===== src/rtl/w5300_pkg.sv =====
// ============================================================================
// w5300_pkg : shared W5300 field positions, FSM encoding and timing defaults
// Rev 1.0
// ============================================================================
`default_nettype none

package w5300_pkg;

  localparam int CADDR_INVALID_BIT = 11;
  localparam int CADDR_READ_BIT    = 10;
  localparam int CADDR_ADDR_MSB    = 9;

  localparam int unsigned DEF_CLK_FREQ   = 100;
  localparam int unsigned DEF_T_SETUP    = 1;
  localparam int unsigned DEF_T_STROBE   = 7;
  localparam int unsigned DEF_T_HOLD     = 1;
  localparam int unsigned DEF_T_RECOVER  = 2;
  localparam int unsigned DEF_RST_LOW_US  = 5;
  localparam int unsigned DEF_RST_WAIT_US = 10000;

  localparam logic [9:0]  W5300_IDR_ADDR = 10'h0FE;
  localparam logic [15:0] W5300_ID       = 16'h5300;

  localparam int CNT_W = 24;

  typedef enum logic [2:0] {
    S_RST_LOW  = 3'd0,
    S_RST_WAIT = 3'd1,
    S_IDLE     = 3'd2,
    S_SETUP    = 3'd3,
    S_STROBE   = 3'd4,
    S_HOLD     = 3'd5,
    S_RECOVER  = 3'd6
  } state_e;

  // A state lasting n cycles starts its down-counter at n-1 and leaves at 0.
  function automatic logic [CNT_W-1:0] cyc_load(input int unsigned n);
    return CNT_W'(n - 1);
  endfunction

endpackage

`default_nettype wire


===== src/rtl/w5300_int_sync.sv =====
// ============================================================================
// w5300_int_sync : two-flop synchroniser for the active-low W5300 INTn pin
// Rev 1.0
// ============================================================================
`default_nettype none

module w5300_int_sync (
  input  logic clk,
  input  logic rst_n,
  input  logic async_n_i,
  output logic sync_n_o
);

  logic meta_q;
  logic sync_q;

  always_ff @(posedge clk or negedge rst_n) begin
    if (!rst_n) begin
      meta_q <= 1'b1;
      sync_q <= 1'b1;
    end else begin
      meta_q <= async_n_i;
      sync_q <= meta_q;
    end
  end

  assign sync_n_o = sync_q;

endmodule

`default_nettype wire


===== src/rtl/w5300_parallel_if.sv =====
// ============================================================================
// w5300_parallel_if : W5300 boot sequencer and 16-bit direct-address bus master
// Optional macro W5300_FAST_BOOT_EN shortens the boot sequence to 8/16 cycles.
// Rev 1.0
// ============================================================================
`default_nettype none

module w5300_parallel_if
  import w5300_pkg::*;
#(
  parameter int unsigned CLK_FREQ    = DEF_CLK_FREQ,
  parameter int unsigned T_SETUP     = DEF_T_SETUP,
  parameter int unsigned T_STROBE    = DEF_T_STROBE,
  parameter int unsigned T_HOLD      = DEF_T_HOLD,
  parameter int unsigned T_RECOVER   = DEF_T_RECOVER,
  parameter int unsigned RST_LOW_US  = DEF_RST_LOW_US,
  parameter int unsigned RST_WAIT_US = DEF_RST_WAIT_US
) (
  input  logic        clk,
  input  logic        rst_n,
  input  logic [11:0] caddr,
  input  logic [15:0] wr_data,
  output logic [15:0] rd_data,
  output logic        op_status,
  output logic        int_sync_n,
  input  logic        int_n,
  output logic        w5300_rst_n,
  output logic [9:0]  w5300_addr,
  output logic [15:0] w5300_data_o,
  input  logic [15:0] w5300_data_i,
  output logic        w5300_data_oe,
  output logic        w5300_cs_n,
  output logic        w5300_rd_n,
  output logic        w5300_wr_n
);

`ifdef W5300_FAST_BOOT_EN
  localparam int unsigned RST_LOW_CYC  = 8;
  localparam int unsigned RST_WAIT_CYC = 16;
`else
  localparam int unsigned RST_LOW_CYC  = RST_LOW_US * CLK_FREQ;
  localparam int unsigned RST_WAIT_CYC = RST_WAIT_US * CLK_FREQ;
`endif

  state_e             state_q, state_d;
  logic [CNT_W-1:0]   cnt_q, cnt_d;
  logic               accept;
  logic               read_q;
  logic               read_d;
  logic               bus_d;

  logic [15:0] rd_data_q;
  logic        op_status_q;
  logic        rst_n_q;
  logic [9:0]  addr_q;
  logic [15:0] data_o_q;
  logic        data_oe_q;
  logic        cs_n_q;
  logic        rd_n_q;
  logic        wr_n_q;

  always_comb begin
    state_d = state_q;
    cnt_d   = cnt_q - CNT_W'(1);
    accept  = 1'b0;
    case (state_q)
      S_RST_LOW: if (cnt_q == '0) begin
        state_d = S_RST_WAIT;
        cnt_d   = cyc_load(RST_WAIT_CYC);
      end
      S_RST_WAIT: if (cnt_q == '0) begin
        state_d = S_IDLE;
        cnt_d   = '0;
      end
      S_IDLE: begin
        cnt_d = '0;
        if (!caddr[CADDR_INVALID_BIT]) begin
          state_d = S_SETUP;
          cnt_d   = cyc_load(T_SETUP);
          accept  = 1'b1;
        end
      end
      S_SETUP: if (cnt_q == '0) begin
        state_d = S_STROBE;
        cnt_d   = cyc_load(T_STROBE);
      end
      S_STROBE: if (cnt_q == '0) begin
        state_d = S_HOLD;
        cnt_d   = cyc_load(T_HOLD);
      end
      S_HOLD: if (cnt_q == '0) begin
        state_d = S_RECOVER;
        cnt_d   = cyc_load(T_RECOVER);
      end
      S_RECOVER: if (cnt_q == '0) begin
        state_d = S_IDLE;
        cnt_d   = '0;
      end
      default: begin
        state_d = S_RST_LOW;
        cnt_d   = cyc_load(RST_LOW_CYC);
      end
    endcase
  end

  // Pin registers are loaded from the next state so every output is a flop
  // that changes on the same edge as the state it belongs to.
  assign read_d = accept ? caddr[CADDR_READ_BIT] : read_q;
  assign bus_d  = (state_d == S_SETUP) || (state_d == S_STROBE) || (state_d == S_HOLD);

  always_ff @(posedge clk or negedge rst_n) begin
    if (!rst_n) begin
      state_q     <= S_RST_LOW;
      cnt_q       <= cyc_load(RST_LOW_CYC);
      read_q      <= 1'b0;
      rd_data_q   <= '0;
      op_status_q <= 1'b0;
      rst_n_q     <= 1'b0;
      addr_q      <= '0;
      data_o_q    <= '0;
      data_oe_q   <= 1'b0;
      cs_n_q      <= 1'b1;
      rd_n_q      <= 1'b1;
      wr_n_q      <= 1'b1;
    end else begin
      state_q <= state_d;
      cnt_q   <= cnt_d;
      read_q  <= read_d;
      if (accept) begin
        addr_q <= caddr[CADDR_ADDR_MSB:0];
        if (!caddr[CADDR_READ_BIT]) data_o_q <= wr_data;
      end
      if ((state_q == S_STROBE) && (cnt_q == '0) && read_q) rd_data_q <= w5300_data_i;
      op_status_q <= ((state_d == S_RST_WAIT) || (state_d == S_RECOVER)) && (cnt_d == '0);
      rst_n_q     <= (state_d != S_RST_LOW);
      cs_n_q      <= !bus_d;
      data_oe_q   <= bus_d && !read_d;
      rd_n_q      <= !((state_d == S_STROBE) && read_d);
      wr_n_q      <= !((state_d == S_STROBE) && !read_d);
    end
  end

  w5300_int_sync u_int_sync (
    .clk       (clk),
    .rst_n     (rst_n),
    .async_n_i (int_n),
    .sync_n_o  (int_sync_n)
  );

  assign rd_data       = rd_data_q;
  assign op_status     = op_status_q;
  assign w5300_rst_n   = rst_n_q;
  assign w5300_addr    = addr_q;
  assign w5300_data_o  = data_o_q;
  assign w5300_data_oe = data_oe_q;
  assign w5300_cs_n    = cs_n_q;
  assign w5300_rd_n    = rd_n_q;
  assign w5300_wr_n    = wr_n_q;

endmodule

`default_nettype wire


===== config.mk =====
export PLATFORM = asap7
export DESIGN_NAME = w5300_parallel_if
export DESIGN_NICKNAME = d
export VERILOG_FILES = /design/src/rtl/w5300_pkg.sv /design/src/rtl/w5300_int_sync.sv /design/src/rtl/w5300_parallel_if.sv
export SDC_FILE = /design/constraint.sdc
export NUM_CORES = 1
export LEC_CHECK = 0
export BUFFER_PORTS_ARGS = -buffer_cell BUFx2_ASAP7_75t_R
export CORE_MARGIN = 1
export CORE_UTILIZATION = 50
export CORNER = TC
export DETAILED_ROUTE_END_ITERATION = 8
export PLACE_DENSITY = 0.89
export SYNTH_ARGS = -nofsm -noshare
export SYNTH_HDL_FRONTEND = slang
export SYNTH_SLANG_ARGS = --single-unit

===== constraint.sdc =====
# times in ps, capacitances in fF
create_clock -name clk -period 320 [get_ports clk]
set_input_delay 16 -clock clk [delete_from_list [all_inputs] [get_ports clk]]
set_output_delay 16 -clock clk [all_outputs]
set_load 0.5 [all_outputs]

===== asap7_excerpts/config.mk =====
# Excerpt of asap7/config.mk
# A value set with ?= is a default, which the design's own settings replace.
export DONT_USE_CELLS          = *x1p*_ASAP7* *xp*_ASAP7*
export DONT_USE_CELLS          += SDF* ICG*
export IO_PLACER_H             ?= M4
export IO_PLACER_V             ?= M5
export MIN_ROUTING_LAYER       ?= M2
export MIN_CLK_ROUTING_LAYER   ?= M4
export MAX_ROUTING_LAYER       ?= M7

===== asap7_excerpts/tech.lef =====
# Excerpt of asap7/lef/asap7_tech_1x_201209.lef
LAYER M1
  TYPE ROUTING ;
  DIRECTION VERTICAL ;
  PITCH 0.036 ;
  WIDTH 0.018 ;
END M1
LAYER M2
  TYPE ROUTING ;
  DIRECTION HORIZONTAL ;
  WIDTH 0.018 ;
  PITCH 0.045 0.036 ;
END M2
LAYER M3
  TYPE ROUTING ;
  DIRECTION VERTICAL ;
  PITCH 0.036 ;
  WIDTH 0.018 ;
END M3
LAYER M4
  TYPE ROUTING ;
  DIRECTION HORIZONTAL ;
  PITCH 0.048 ;
  WIDTH 0.024 ;
END M4
LAYER M5
  TYPE ROUTING ;
  DIRECTION VERTICAL ;
  PITCH 0.048 ;
  WIDTH 0.024 ;
END M5
LAYER M6
  TYPE ROUTING ;
  DIRECTION HORIZONTAL ;
  PITCH 0.064 ;
  WIDTH 0.032 ;
END M6
LAYER M7
  TYPE ROUTING ;
  DIRECTION VERTICAL ;
  PITCH 0.064 ;
  WIDTH 0.032 ;
  TYPE ROUTING ;
  DIRECTION VERTICAL ;
END M7
# Excerpt of asap7/lef/asap7sc7p5t_28_R_1x_220121a.lef
SITE asap7sc7p5t
  CLASS CORE ;
  SIZE 0.054 BY 0.270 ;
END asap7sc7p5t

===== asap7_excerpts/setRC.tcl =====
# Excerpt of asap7/setRC.tcl
# kohm/um and fF/um, for estimates until the routed wires are extracted.
set_layer_rc -layer M2 -resistance 4.62311E-02 -capacitance 1.84542E-01
set_layer_rc -layer M3 -resistance 3.63251E-02 -capacitance 1.53955E-01
set_layer_rc -layer M4 -resistance 2.03083E-02 -capacitance 1.89434E-01
set_layer_rc -layer M5 -resistance 1.93005E-02 -capacitance 1.71593E-01
set_layer_rc -layer M6 -resistance 1.18619E-02 -capacitance 1.76146E-01
set_layer_rc -layer M7 -resistance 1.25311E-02 -capacitance 1.47030E-01
set_wire_rc -signal -resistance 3.23151E-02 -capacitance 1.73323E-01
set_wire_rc -clock -resistance 5.13971E-02 -capacitance 1.44549E-01

===== asap7_excerpts/cells.lib =====
/* Excerpt of the cell library that the flow read, with its values unchanged. It holds, for a
   selection of cell families, the type with the most total area after synthesis of the first run.
   It also covers part of the worst setup path after synthesis of the first run. Delay tables are
   given for some arcs of that path. Units and nominal conditions, the same in each file, are given
   once. Everything else is left out. */
/* asap7/lib/NLDM/asap7sc7p5t_INVBUF_RVT_TT_nldm_220122.lib.gz */
library (asap7sc7p5t_INVBUF_RVT_TT_nldm_211120) {
  delay_model : table_lookup;
  capacitive_load_unit (1,ff);
  leakage_power_unit : "1pW";
  time_unit : "1ps";
  voltage_unit : "1V";
  nom_temperature : 25;
  nom_voltage : 0.7;
  operating_conditions (PVT_0P7V_25C) {
    process : 1;
    temperature : 25;
    voltage : 0.7;
  }
  lu_table_template (delay_template_7x7_x1) {
    variable_1 : input_net_transition;
    variable_2 : total_output_net_capacitance;
  }
  cell (BUFx6f_ASAP7_75t_R) {
    area : 0.1458;
    pin (Y) {
      direction : output;
      function : "A";
      max_capacitance : 184.32;
      timing () {
        related_pin : "A";
        timing_sense : positive_unate;
        timing_type : combinational;
        cell_rise (delay_template_7x7_x1) {
          index_1 ("5, 10, 20, 40, 80, 160, 320");
          index_2 ("2.88, 5.76, 11.52, 23.04, 46.08, 92.16, 184.32");
          values ( \
            "14.6889, 17.1104, 21.3629, 29.3102, 44.8283, 75.684, 137.297", \
            "16.4199, 18.8364, 23.095, 31.0416, 46.5694, 77.4367, 139.047", \
            "19.7255, 22.1322, 26.3731, 34.3126, 49.7557, 80.5637, 142.182", \
            "24.7103, 27.1907, 31.4782, 39.4574, 54.9336, 85.8037, 147.427", \
            "31.5073, 34.1041, 38.4662, 46.4557, 61.9693, 92.7839, 154.335", \
            "40.4254, 43.3018, 47.886, 55.9021, 71.342, 102.21, 164.215", \
            "51.7087, 55.0676, 60.1395, 68.4044, 83.7605, 114.497, 176.085" \
          );
        }
      }
    }
    pin (A) {
      direction : input;
      capacitance : 1.20287;
    }
  }
}
/* asap7/lib/NLDM/asap7sc7p5t_OA_RVT_TT_nldm_211120.lib.gz */
library (asap7sc7p5t_OA_RVT_TT_nldm_211120) {
  cell (OA21x2_ASAP7_75t_R) {
    area : 0.10206;
    leakage_power () {
      value : 177.822;
    }
    pin (Y) {
      direction : output;
      function : "(A1 * B) + (A2 * B)";
      max_capacitance : 92.16;
    }
    pin (A1) {
      direction : input;
      capacitance : 0.554684;
    }
    pin (A2) {
      direction : input;
      capacitance : 0.584891;
    }
    pin (B) {
      direction : input;
      capacitance : 0.572654;
    }
  }
}
/* asap7/lib/NLDM/asap7sc7p5t_SEQ_RVT_TT_nldm_220123.lib */
library (asap7sc7p5t_SEQ_RVT_TT_nldm_220123) {
  lu_table_template (delay_template_7x7) {
    variable_1 : input_net_transition;
    variable_2 : total_output_net_capacitance;
  }
  cell (DFFASRHQNx1_ASAP7_75t_R) {
    area : 0.37908;
    leakage_power () {
      value : 288.555;
    }
    pin (QN) {
      direction : output;
      function : "IQN";
      max_capacitance : 46.08;
      timing () {
        related_pin : "CLK";
        timing_sense : non_unate;
        timing_type : rising_edge;
        cell_rise (delay_template_7x7) {
          index_1 ("5, 10, 20, 40, 80, 160, 320");
          index_2 ("0.72, 1.44, 2.88, 5.76, 11.52, 23.04, 46.08");
          values ( \
            "51.286, 56.4726, 65.0016, 79.1087, 103.387, 149.391, 240.437", \
            "53.0107, 58.1956, 66.7304, 80.8384, 105.117, 151.12, 242.151", \
            "56.3661, 61.5683, 70.0939, 84.197, 108.496, 154.343, 245.679", \
            "61.9452, 67.1315, 75.668, 89.7751, 114.05, 160.054, 251.087", \
            "69.8395, 75.034, 83.5705, 97.6775, 121.97, 167.944, 259.157", \
            "80.5917, 85.7686, 94.3048, 108.414, 132.658, 178.637, 269.669", \
            "94.6007, 99.7828, 108.309, 122.414, 146.703, 192.672, 283.54" \
          );
        }
      }
    }
    pin (CLK) {
      direction : input;
      capacitance : 0.462899;
    }
    pin (D) {
      direction : input;
      capacitance : 0.561679;
    }
    pin (RESETN) {
      direction : input;
      capacitance : 0.73979;
    }
    pin (SETN) {
      direction : input;
      capacitance : 1.07945;
    }
    ff (IQN,IQNN) {
      clear : "!SETN";
      clocked_on : "CLK";
      next_state : "!D";
      preset : "!RESETN";
    }
  }
}
/* asap7/lib/NLDM/asap7sc7p5t_SIMPLE_RVT_TT_nldm_211120.lib.gz */
library (asap7sc7p5t_SIMPLE_RVT_TT_nldm_211120) {
  lu_table_template (delay_template_7x7_x1) {
    variable_1 : input_net_transition;
    variable_2 : total_output_net_capacitance;
  }
  cell (AND2x2_ASAP7_75t_R) {
    area : 0.08748;
    leakage_power () {
      value : 149.786;
    }
    pin (Y) {
      direction : output;
      function : "(A * B)";
      max_capacitance : 92.16;
    }
    pin (A) {
      direction : input;
      capacitance : 0.483326;
    }
    pin (B) {
      direction : input;
      capacitance : 0.526322;
    }
  }
  cell (AND4x1_ASAP7_75t_R) {
    area : 0.10206;
    pin (Y) {
      direction : output;
      function : "(A * B * C * D)";
      max_capacitance : 46.08;
      timing () {
        related_pin : "C";
        timing_sense : positive_unate;
        timing_type : combinational;
        cell_rise (delay_template_7x7_x1) {
          index_1 ("5, 10, 20, 40, 80, 160, 320");
          index_2 ("0.72, 1.44, 2.88, 5.76, 11.52, 23.04, 46.08");
          values ( \
            "29.1227, 33.2844, 40.2622, 52.5366, 75.6765, 121.208, 212.035", \
            "30.149, 34.2981, 41.2794, 53.57, 76.6978, 122.235, 213.059", \
            "31.9729, 36.1195, 43.0939, 55.3747, 78.5189, 124.06, 214.892", \
            "35.315, 39.5005, 46.5106, 58.8373, 81.9957, 127.555, 218.387", \
            "40.4174, 44.717, 51.9098, 64.4859, 87.8195, 133.384, 224.23", \
            "48.2409, 52.7504, 60.1525, 72.8485, 96.2897, 142.225, 233.187", \
            "58.9637, 63.9087, 71.7475, 84.7409, 108.339, 154.215, 245.122" \
          );
        }
      }
    }
    pin (A) {
      direction : input;
      capacitance : 0.59462;
    }
    pin (B) {
      direction : input;
      capacitance : 0.552521;
    }
    pin (C) {
      direction : input;
      capacitance : 0.549304;
    }
    pin (D) {
      direction : input;
      capacitance : 0.567779;
    }
  }
  cell (NAND2x1_ASAP7_75t_R) {
    area : 0.08748;
    leakage_power () {
      value : 91.2355;
    }
    pin (Y) {
      direction : output;
      function : "(!A) + (!B)";
      max_capacitance : 46.08;
    }
    pin (A) {
      direction : input;
      capacitance : 0.990183;
    }
    pin (B) {
      direction : input;
      capacitance : 0.990331;
    }
  }
}

==> Yosys cells after proc, flatten, opt, wreduce, memory -nomap -nowiden <==
Index checks and enable logic that the tools add are counted.
{ "op_classes": {"eq_ne": 11, "add_sub_neg": 1, "muxes": 15, "reduce_logical": 20, "n_bitwise": 1} }
{ "op_table": {"columns": ["cell", "count"], "rows": [
  ["24-bit one-hot mux with 5 select lines", 1],
  ["24-bit 2-to-1 mux", 4],
  ["24-bit logical NOT", 2],
  ["24-bit by 1-bit subtractor with 24-bit output, second input constant", 1],
  ["3-bit equality test, second input constant", 6],
  ["3-bit 2-to-1 mux", 6],
  ["3-bit one-hot mux with 6 select lines", 1],
  ["3-bit by 2-bit equality test with 1-bit output, second input constant", 3],
  ["3-bit by 1-bit equality test with 1-bit output, second input constant", 2],
  ["1-bit logical AND", 6],
  ["1-bit logical NOT", 4],
  ["3-bit logical NOT", 1],
  ["1-bit logical OR", 3],
  ["1-bit 2-to-1 mux", 3],
  ["3-bit nonzero test", 1],
  ["3-bit OR reduction", 1],
  ["2-bit AND reduction", 1],
  ["2-bit OR reduction", 1],
  ["1-bit NOT", 1]
]} }
{ "word_totals": {"out_inout_bits": 49, "wordCells": 62, "register_bits": 78} }

==> Logic depth before layout (Yosys ltp) <==
Gate-level depths: netlist of the first run.
{ "logic_depth": {"word_depth": 7, "mapped_depth": 9} }

==> Modules after synthesis <==
A second synthesis of the first run with hierarchy kept.
{ "hier_totals": {"cells_unflattened": 393, "area_unflattened_um2": 57.489} }
{ "modules_own_cells": {"columns": ["mod", "cells_per_inst", "instances", "area_each_um2", "seq_area_each_um2"], "rows": [
  ["w5300_parallel_if", 388, 1, 56.541, 28.810],
  ["w5300_int_sync", 5, 1, 0.948, 0.758]
]} }

==> Worst setup path before layout of the first run <==
No wires, ideal clock.
{ "synth_timing": {"kind": "reg-to-reg", "from": "register cnt_q[0]", "to": "register op_status_q (netlist: op_status)", "slack_ps": -38.1, "t_required_ps": 298.2, "arrival_ps": 336.4, "synth_period_minus_slack_ps": 358.1, "stages_incl_launch_ff": 10, "path_cell_list": "DFFASRHQNx1 -> AND4x1 -> BUFx4f -> AND3x2 -> AO21x1 -> BUFx6f -> OR3x1 -> OA211x2 -> AND4x1 -> AND4x2"} }
{ "synth_via": {"elab_chain_cells": 6, "word_cells_on_any_way": 18, "cone_classes": "add/sub: 1; eq/ne: 2; mux: 11; reduce/logical: 4"} }
{ "synth_rtl": {"columns": ["item", "line_no", "source"], "rows": [
  ["from (decl)", "w5300_parallel_if.sv:46", "logic [CNT_W-1:0] cnt_q, cnt_d;"],
  ["from (signal assigned)", "w5300_parallel_if.sv:114", "cnt_q <= cyc_load(RST_LOW_CYC);"],
  ["from (signal assigned)", "w5300_parallel_if.sv:127", "cnt_q <= cnt_d;"],
  ["branches (longest 5 deep; another with 24-bit by 1-bit subtractor with 24-bit output)", null, null],
  ["1-bit logical AND *", "w5300_parallel_if.sv:134", "op_status_q <= ((state_d == S_RST_WAIT) || (state_d == S_RECOVER)) && (cnt_d == '0);"],
  ["to (signal assigned)", "w5300_parallel_if.sv:134", null],
  ["to (decl)", "w5300_parallel_if.sv:53", "logic op_status_q;"]
]} }
Mark *: on every way between the ends.
A chain may end at the register's enable or synchronous reset.

==> Worst setup path after layout of the first run <==
{ "layout_timing": {"from": "register cnt_q[1]", "to": "register op_status_q (netlist: op_status)"} }
Same word-level chain as after synthesis.

==> Use of the excerpt's cells after synthesis of the first run <==
{ "synth_cells_by_type": {"columns": ["cell_type", "count", "total_area_um2"], "rows": [
  ["DFFASRHQNx1", 78, 29.568],
  ["OA21x2", 34, 3.470],
  ["NAND2x1", 39, 3.412],
  ["AND2x2", 32, 2.799],
  ["AND4x1", 15, 1.531],
  ["BUFx6f", 3, 0.437],
  ["types not in the excerpt (31)", 197, 18.108],
  ["total", 398, 59.326]
]} }

==> Worst setup path after synthesis of the first run, arc by arc <==
No wires, ideal clock.
{ "synth_launch": {"kind": "reg-to-reg", "launch_clk_at_ps": 0.0} }
{ "synth_path_arcs": {"columns": ["cell_type", "arc", "edges", "input_slew_ps", "load_cap_fF", "cell_delay_ps", "out_arrival_ps"], "rows": [
  ["DFFASRHQNx1", "CLK -> QN", "rise -> rise", 0.0, 4.39, 70.7, 70.7],
  ["AND4x1", "D -> Y", "rise -> rise", 51.9, 1.59, 40.8, 111.5],
  ["BUFx4f", "A -> Y", "rise -> rise", 22.7, 7.14, 26.9, 138.4],
  ["AND3x2", "A -> Y", "rise -> rise", 19.9, 5.20, 40.9, 179.3],
  ["AO21x1", "A1 -> Y", "rise -> rise", 30.8, 1.20, 24.0, 203.2],
  ["BUFx6f", "A -> Y", "rise -> rise", 15.7, 8.41, 22.7, 225.9],
  ["OR3x1", "A -> Y", "rise -> rise", 16.7, 1.38, 19.7, 245.6],
  ["OA211x2", "B -> Y", "rise -> rise", 15.5, 0.55, 26.9, 272.5],
  ["AND4x1", "C -> Y", "rise -> rise", 10.7, 0.57, 29.4, 301.9],
  ["AND4x2", "D -> Y", "rise -> rise", 13.3, 0.56, 34.4, 336.4]
]} }
{ "synth_path_end": {"arrival_ps": 336.4, "t_required_ps": 298.2, "slack_ps": -38.1} }

==> results of run 1 <==
==> critical path, delay by kind of cell (launching register included) <==
kind                   cells  cell delay (ps)
AND/OR/NAND/NOR            5              158
flip-flops                 1               64
buffers and inverters      1               26
AO/OA/AOI/OAI              1               26
XOR/XNOR                   1               31
==> how the worst max path moves through the flow <==
| stage | from | slack, ps | end |
|---|---|---|---|
| floorplan | cnt_q[0] | -28 | op_status |
| finish | cnt_q[1] | -7 | op_status |
| detailed placement | cnt_q[2] | -15 | op_status |
| global route | cnt_q[8] | -12 | op_status |
| global placement | cnt_q[3] | -10 | op_status |
| CTS | cnt_q[1] | -0.9 | op_status |
==> state kept, by name, summed over array words and instances (netlist names), 3 cells and up <==
signal        flops
cnt_q            24
rd_data          16
w5300_addr       10
w5300_data_o     16
state_q           3
==> layout by cell type (no fill, tap or decap), types with 10 or more instances in the layout <==
master,Yosys,routed
BUFx2,12,174
DFFASRHQNx1,78,78
TIEHIx1,1,78
BUFx3,3,69
INVx1,60,59
OA21x2,34,34
NAND2x1,39,32
AND2x2,32,31
AO21x1,27,27
XNOR2x2,15,15
AND4x1,15,13
BUFx4,0,10
==> power breakdown <==
group	switching, W	internal, W
registers	0.00000258	0.000197
logic	0.0000261	0.0000288
clock network	0.000103	0.0000615
==> layout make-up <==
type | instances | area, µm²
Inverter | 60 | 2.64
Tap cell | 80 | 2.33
Clock inverter | 5 | 0.437
Clock buffer | 10 | 0.991
Sequential cell | 78 | 29.6
Fill cell | 449 | 31.7
Timing Repair Buffer | 248 | 19.5
Tie cell | 78 | 3.41
Multi-Input combinational cell | 239 | 26.6
==> what timing repair did <==
action	4_1_cts	5_1_grt
gates cloned	1	1
endpoints found under the hold margin	118	1
pin swaps	5	6
setup endpoints to repair	19	20
setup buffers	9	2
resized for setup	9	12
hold buffers	77	1
==> stage by stage <==
| step | hold slack, ps | area (µm²) | std cells | TNS, ps |
|---|---|---|---|---|
| 2_1_floorplan | -10.7 | 63.1 | 475 | -264 |
| 3_3_place_gp | 21.5 | 76.0 | 692 | -10.4 |
| 3_5_place_dp | 21.5 | 76.0 | 692 | -29.0 |
| 4_1_cts | 1.07 | 84.6 | 794 | -0.921 |
| 5_1_grt | -0.251 | 85.5 | 798 | -119 |
| 6_report | 2.23 | 85.5 | 798 | -10.3 |
==> cell families (layout without fill, tap and decap cells) <==
logic type	Yosys count	after routing	share of synthesized area
AO/OA/AOI/OAI	83	83	0.149
XOR/XNOR	20	20	0.0541
buffers and inverters	80	323	0.0747
flip-flops	78	78	0.498
other	1	78	0.000737
AND/OR/NAND/NOR	136	136	0.223
==> layer usage <==
metal	vias to the layer above	track usage	share of wire
M1	1841	-	-
M2	2684	0.231	0.30
M3	381	0.235	0.53
M4	54	0.0257	0.13
M5	0	0.0348	0.034
M6	0	0	0
M7	-	0	0
==> metrics.cfg, run 1 <==
[detailed_routing]
dr.pass1.iters=4
routed_wl_um=1470
route.detailed.drc=0
dr_wl_m3_um=776
vias=4960
drt_first_iter_violations=106
viasPerCell=6.22
wl_per_cell_um=1.84
antenna_left=0
m4_length_um=193
wl_m2_um=445

[timing]
setup_viol=5
finalCriticalPeriod_ps=327
clock_skew_ps=5.36
max_freq_mhz=3060
worstMarginPinSlew_ps=79.3
fin_ws_ps=-6.59
drv_slew=0
fin_crit_sh=1.02
slew_headroom=0.752
rsz0062_at_grt=true
final-hold-violation-count=0

[clock_network]
clockBufferDepth=2
cts_tree=built
cts.sinks=78
cts_root_buf=BUFx4
clkSlewWorstSetupHoldPaths_ps=27
cts_buffers=9
worstSkewPairLatency_ps=65
h-tree-depth=3

[setup_path]
r2r_slack_ps=-7
path_max_fanout=4
r2r-end=op_status
worstPathRequired_ps=366
cp_cell_sequence=AND4x2, BUFx3, NAND3x2, OR4x1, XNOR2x2, OA211x2, AND4x1, AND4x2
start_kind=register
rr_startpoint=cnt_q[1]
crit_type=register to register
cpMostUsedCell=AND4x2
critPathMaxStageDelay_ps=64
crit_slowest_cell=DFFASRHQNx1
rr_worst_depth=8
worstSetupEndpointType=register
arrival_ps=373

[hold_path]
hold_start=wr_data[11]
hold_path_depth=4
hp-class=primary input to register
whs_endpoint=w5300_data_o[11]

[pwr]
total_power_w=0.000419
leakagePower_nw=81.6
vdd_ir_drop_max_uv=3480
powerDensity_nw_per_um2=4900

[floorplanning]
io_pins=96
start_util=0.506
die-width_um=12.9
core.rowCount=40
chipHeight_um=12.9
dieArea_um2=166
fp.coreArea_um2=117

[synthesis]
synth.avg_cell_area_um2=0.149
synth_largest_area_cell=DFFASRHQNx1
ys_types=37
synthFlopType=DFFASRHQNx1
synth_seq_area_share=0.498
synth_seq_cells=78
ys_top_cells_by_count=DFFASRHQNx1 (78), INVx1 (60), NAND2x1 (39)
synthCells=398
synth_top_area_share=0.498
synth_area_leaders=DFFASRHQNx1 (50%), OA21x2 (5.8%), NAND2x1 (5.8%)
ys_warn_count=1
synth.cell_area_um2=59.3
synth-async-reset-ratio=1.00
yosysMostFrequentCell=DFFASRHQNx1

[global_route]
grt.total_usage=0.108
grt_pass1_wl_um=2290
grt_max_degree=33
grt_overflow=0
grt_pass1_vias=4787

[cells_and_area]
layout-drive-gt1-share=0.540
syn_to_final_growth_pct=44.2
nets=761
insertedDiodeCount=0
post-route-util=0.730

[run]
drv_cap=0

[placement]
dp_hpwl_um=960
gp_routability_congestion=0.612
preCtsSetupSlack_ps=-15.0
portBuffers=95

[status]
status=complete, but fails checks
violations=negative setup slack

(Power assumes the default switching activity.)
==> inputs of run 2 (changes only) <==
--- a/config.mk
+++ b/config.mk
@@ -7,10 +7,11 @@
 export LEC_CHECK = 0
 export BUFFER_PORTS_ARGS = -buffer_cell BUFx2_ASAP7_75t_R
 export CORE_MARGIN = 1
-export CORE_UTILIZATION = 50
+export CORE_UTILIZATION = 52
 export CORNER = TC
+export CTS_BUF_LIST = BUFx2_ASAP7_75t_R
 export DETAILED_ROUTE_END_ITERATION = 8
-export PLACE_DENSITY = 0.89
+export PLACE_DENSITY = 0.91
 export SYNTH_ARGS = -nofsm -noshare
 export SYNTH_HDL_FRONTEND = slang
 export SYNTH_SLANG_ARGS = --single-unit
==> metrics.cfg, run 2 (synthesis results as in run 1) <==
[status]
status=complete, but fails checks
violations=negative setup slack

[placement]
preCtsSetupSlack_ps=-17.4  ; -2.36 ps
dp_hpwl_um=963  ; +0.27%
gp_routability_congestion=0.602  ; -1.6%
portBuffers=95  ; unchanged

[cells_and_area]
post-route-util=0.791  ; +0.0611
nets=806  ; +5.9%
top_register=cnt_q
insertedDiodeCount=0  ; unchanged
ff_latch_area_um2=29.6  ; unchanged
multi_input_area_um2=26.4  ; -0.66%
final_common_cell=BUFx2
final_cell_mix=BUFx2 (227), DFFASRHQNx1 (78), TIEHIx1 (78)
layout-drive-gt1-share=0.572  ; +0.0316
largest_reg_flops=24  ; unchanged
syn_to_final_growth_pct=49.3
nFillCells=322  ; -28%

[pwr]
vdd_ir_drop_max_uv=3300  ; -5.4%
powerDensity_nw_per_um2=4780  ; -2.5%
total_power_w=0.000424  ; +1.0%
leakagePower_nw=85.0  ; +4.2%

[clock_network]
worstSkewPairLatency_ps=70  ; +4 ps
clkSlewWorstSetupHoldPaths_ps=46  ; +18 ps
clockBufferDepth=2  ; unchanged
cts_root_buf=BUFx2
cts_tree=built
cts.sinks=78  ; unchanged
cts_buffers=9  ; unchanged
h-tree-depth=3  ; unchanged

[setup_path]
critPathMaxStageDelay_ps=81  ; +17 ps
cp_cell_sequence=AND4x1, AND3x4, NAND2x2, OR5x1, BUFx10, NAND2x2, OA21x2
worstSetupEndpointType=register
crit_type=register to register
arrival_ps=399  ; +26 ps
crit_slowest_cell=DFFASRHQNx1
cpMostUsedCell=NAND2x2
start_kind=register
worstPathRequired_ps=373  ; +6 ps
r2r_slack_ps=-26  ; -19 ps
path_max_fanout=8  ; +4

[floorplanning]
chipHeight_um=12.7  ; -1.6%
io_pins=96  ; unchanged
fp.coreArea_um2=112  ; -4.4%
core.rowCount=39  ; -2.5%
die-width_um=12.7  ; -1.6%
dieArea_um2=161  ; -3.2%
start_util=0.530  ; +0.0235

[timing]
worstMarginPinSlew_ps=114  ; +34.9 ps
final-hold-violation-count=0  ; unchanged
setup_viol=20  ; +15
max_freq_mhz=2890  ; -5.6%
fin_setup_tns_ps=-343  ; -333 ps
finalCriticalPeriod_ps=346  ; +19.3 ps
slew_headroom=0.643  ; -0.109
finalHoldWorstSlack_ps=10.1  ; +7.86 ps
rsz0062_at_grt=true
fin_ws_ps=-25.9  ; -19.3 ps
clock_skew_ps=7.54  ; +2.19 ps
drv_slew=0  ; unchanged
fin_crit_sh=1.08  ; +0.0604

[detailed_routing]
m4_length_um=377  ; +95%
dr.pass1.iters=4  ; unchanged
wl_m2_um=587  ; +32%
routed_wl_um=2070  ; +41%
highest_layer=M5
drt_first_iter_violations=126  ; +19%
route.detailed.drc=0  ; unchanged
vias=5951  ; +20%
viasPerCell=7.07  ; +14%
antenna_left=0  ; unchanged
dr_wl_m3_um=1030  ; +32%
wl_per_cell_um=2.46  ; +34%

[hold_path]
hp-class=primary input to register

[run]
drv_cap=0  ; unchanged

[global_route]
grt_pass1_wl_um=2860  ; +25%
grt_pass1_vias=5192  ; +8.5%
grt_overflow=0  ; unchanged
grt.total_usage=0.139  ; +0.0312
grt_max_degree=25  ; -24%

## run 2: cell count changes in the layout (fill, tap and decap cells not counted), moves of 2 or more
cell     before  now
NAND3x2       2    0
NAND2x1      32   25
NAND2x2       8   15
BUFx6f        4    6
BUFx4        10    1
NAND3x1       0    2
INVx5         0    2
BUFx2       174  227
## run 2: final timing paths
| kind | startpoint | end | cells after the start |
|---|---|---|---|
| setup / recovery | cnt_q[7] | rd_data[2] | 7 |
| hold / removal | wr_data[14] | w5300_data_o[14] | 5 |
| setup reg to reg | cnt_q[7] | rd_data[2] | 7 |
| hold reg to reg | u_int_sync.meta_q | u_int_sync.sync_n_o | 1 |
| max in group asynchronous | rst_n | state_q[1] | 5 |
| min in group asynchronous | rst_n | cnt_q[8] | 4 |
## run 2: report_power, final
part / internal (W) / switching, W / total, W
Combinational: 0.0000355 / 0.0000321 / 0.0000677
Sequential: 0.000196 / 0.00000312 / 0.000199
Clock: 0.0000421 / 0.000115 / 0.000157
## run 2: timing repair
item	CTS	global route
endpoints found under the setup margin	20	20
hold buffers	121	1
setup buffers	8	4
hold endpoints to repair	70	1
cloned	1	1
pin swaps	9	4
resized for setup	4	19
## run 2: area by class of cell
class | count | share of cell area
flip-flops and latches | 78 | 0.334
multi-input cells | 239 | 0.299
repair buffers | 293 | 0.259
tie cells | 78 | 0.0385
inverters | 60 | 0.0298
well taps | 78 | 0.0257
clock buffers | 10 | 0.00823
clock inverters | 6 | 0.00642
## run 2: routing by layer
metal  global-route usage  vias up
M1                      -     1933
M2                  0.319     3062
M3                  0.293      854
M4                 0.0351      102
M5                 0.0324        0
M6                      0        0
M7                      0        -
## run 2: stage by stage
step                area, µm²  instances
floorplan                63.1        475
global placement         75.9        690
detailed placement       75.9        690
CTS                      87.1        836
global route             88.6        842
finish                   88.6        842
## run 2: critical path: cells and delay by family (launching register included)
| family | cells | cell delay [ps] |
|---|---|---|
| AO/OA/AOI/OAI | 1 | 25 |
| buffers and inverters | 1 | 40 |
| flip-flops | 1 | 81 |
| AND/OR/NAND/NOR | 5 | 174 |
==> inputs of run 3 (changes only) <==
--- a/config.mk
+++ b/config.mk
@@ -11,6 +11,7 @@
 export CORNER = TC
 export CTS_BUF_LIST = BUFx2_ASAP7_75t_R
 export DETAILED_ROUTE_END_ITERATION = 8
+export MAX_ROUTING_LAYER = M5
 export PLACE_DENSITY = 0.91
 export SYNTH_ARGS = -nofsm -noshare
 export SYNTH_HDL_FRONTEND = slang
==> metrics.cfg, run 3 (synthesis results as in run 1) <==
[cells_and_area]
post-route-util=0.786  ; -0.00456
nets=809  ; +0.37%
largest_reg_flops=24  ; unchanged
syn_to_final_growth_pct=48.5
final_cell_mix=BUFx2 (226), DFFASRHQNx1 (78), TIEHIx1 (78)
layout-drive-gt1-share=0.561  ; -0.0114
insertedDiodeCount=0  ; unchanged
final_common_cell=BUFx2
top_register=cnt_q

[global_route]
grt_pass1_vias=5141  ; -0.98%
grt.total_usage=0.182  ; +0.0432
m2_usage=0.315  ; -0.00466
grtUsagem4=0.0277  ; -0.00736
grt_pass1_wl_um=2870  ; +0.39%
grt_overflow=0  ; unchanged
grt_busiest_layer=M2
use_m3=0.296  ; +0.00319
grt_max_degree=24  ; -4.0%

[floorplanning]
die-width_um=12.7  ; unchanged
chipHeight_um=12.7  ; unchanged
fp.coreArea_um2=112  ; unchanged
start_util=0.530  ; unchanged
io_pins=96  ; unchanged
core.rowCount=39  ; unchanged
dieArea_um2=161  ; unchanged

[hold_path]
hold_start=caddr[10]
hp-class=primary input to register

[timing]
final-hold-violation-count=0  ; unchanged
finalCriticalPeriod_ps=350  ; +3.64 ps
fin_ws_ps=-29.6  ; -3.64 ps
max_freq_mhz=2860  ; -1.0%
clock_skew_ps=7.27  ; -0.274 ps
rsz0062_at_grt=true
slew_headroom=0.638  ; -0.00507
worstMarginPinSlew_ps=116  ; +1.62 ps
fin_crit_sh=1.09  ; +0.0114
drv_slew=0  ; unchanged
setup_viol=19  ; -5.0%

[detailed_routing]
drt_first_iter_violations=182  ; +44%
routed_wl_um=1930  ; -6.6%
antenna_left=0  ; unchanged
wl_per_cell_um=2.29  ; -6.9%
vias=5740  ; -3.5%
viasPerCell=6.79  ; -3.9%
dr.pass1.iters=4  ; unchanged
route.detailed.drc=0  ; unchanged

[clock_network]
clkSlewWorstSetupHoldPaths_ps=40  ; -5 ps
h-tree-depth=3  ; unchanged
clockBufferDepth=2  ; unchanged
cts.sinks=78  ; unchanged
cts_tree=built
cts_root_buf=BUFx2
cts_buffers=9  ; unchanged
worstSkewPairLatency_ps=69  ; about the same

[placement]
preCtsSetupSlack_ps=-17.8  ; -0.399 ps
dp_hpwl_um=975  ; +1.3%
portBuffers=95  ; unchanged
gp_routability_congestion=0.649  ; +7.8%

[setup_path]
worstPathRequired_ps=370  ; -2 ps
arrival_ps=400  ; about the same
critPathMaxStageDelay_ps=74  ; -7 ps
crit_slowest_cell=DFFASRHQNx1
path_max_fanout=16  ; +8
rr_startpoint=cnt_q[3]
cp_cell_sequence=AND4x2, AND3x4, NAND2x2, OR5x1, BUFx10, NAND2x1, OA21x2
worstSetupEndpointType=register
worstSetupStartpoint=cnt_q[3]
start_kind=register
crit_type=register to register

[pwr]
powerDensity_nw_per_um2=4700  ; -1.7%
vdd_ir_drop_max_uv=3890  ; +18%
leakagePower_nw=83.9  ; -1.3%

[run]
drv_cap=0  ; unchanged

[status]
status=complete, but fails checks
violations=negative setup slack

run 3: cell types whose count changed in the layout (fill, tap and decap cells not counted), sizes merged:
cell	previous run	this run
AND3	13	14
BUF	303	306
INV	66	65
run 3: path summary, 6_finish.rpt:
| check | cells past startpoint | slack, ps | to |
|---|---|---|---|
| setup / recovery | 7 | -30 | rd_data[14] |
| setup reg to reg | 7 | -30 | rd_data[14] |
| max in group asynchronous | 5 | 219 | cnt_q[4] |
| hold reg to reg | 1 | 50 | u_int_sync.sync_n_o |
| min in group asynchronous | 5 | 16 | cnt_q[9] |
| hold / removal | 4 | 9 | w5300_data_o[0] |
run 3: layout make-up:
| class | count | area (µm²) |
|---|---|---|
| Clock buffer | 11 | 0.802 |
| Clock inverter | 5 | 0.423 |
| Timing Repair Buffer | 295 | 22.9 |
| Sequential cell | 78 | 29.6 |
| Inverter | 60 | 2.64 |
| Multi-Input combinational cell | 240 | 26.1 |
| Tap cell | 78 | 2.27 |
| Fill cell | 336 | 23.9 |
| Tie cell | 78 | 3.41 |
run 3: where the power goes:
group / internal, W / leakage, nW / switching, W / total, W
combinational: 0.0000352 / 69.8 / 0.0000305 / 0.0000658
clock: 0.0000417 / 1.24 / 0.000108 / 0.000150
sequential: 0.000196 / 12.8 / 0.00000289 / 0.000199
run 3: timing repair:
action | in CTS | in global routing
gates resized for setup | 4 | 6
hold buffers | 118 | 2
setup buffers | 9 | 7
cloned | 1 | 1
pin swaps | 9 | 14
endpoints found under the setup margin | 20 | 20
endpoints found under the hold margin | 67 | 2
run 3: critical path: cells and delay by family (launching register included):
| kind | cells | cell delay (ps) |
|---|---|---|
| AO/OA/AOI/OAI | 1 | 25 |
| buffers and inverters | 1 | 35 |
| flip-flops | 1 | 74 |
| AND/OR/NAND/NOR | 5 | 189 |
run 3: metrics by stage:
step	power, W	instance area (µm²)	std cells	hold WS, ps	setup TNS, ps
2_1_floorplan	0.000220	63.1	475	-10.7	-264
3_3_place_gp	0.000242	76.1	692	21.7	-12.5
3_5_place_dp	0.000242	76.1	692	22.0	-60.7
4_1_cts	0.000404	87.0	836	0.0472	-15.5
5_1_grt	0.000426	88.1	845	3.31	-432
6_report	0.000414	88.1	845	8.68	-401
run 3: metal layers:
metal  wire (µm)  vias to the layer above
M3           995                      731
M4           301                       93
M7             0                        -
M1             -                     1940
M5            83                        0
M6             0                        0
M2           554                     2976
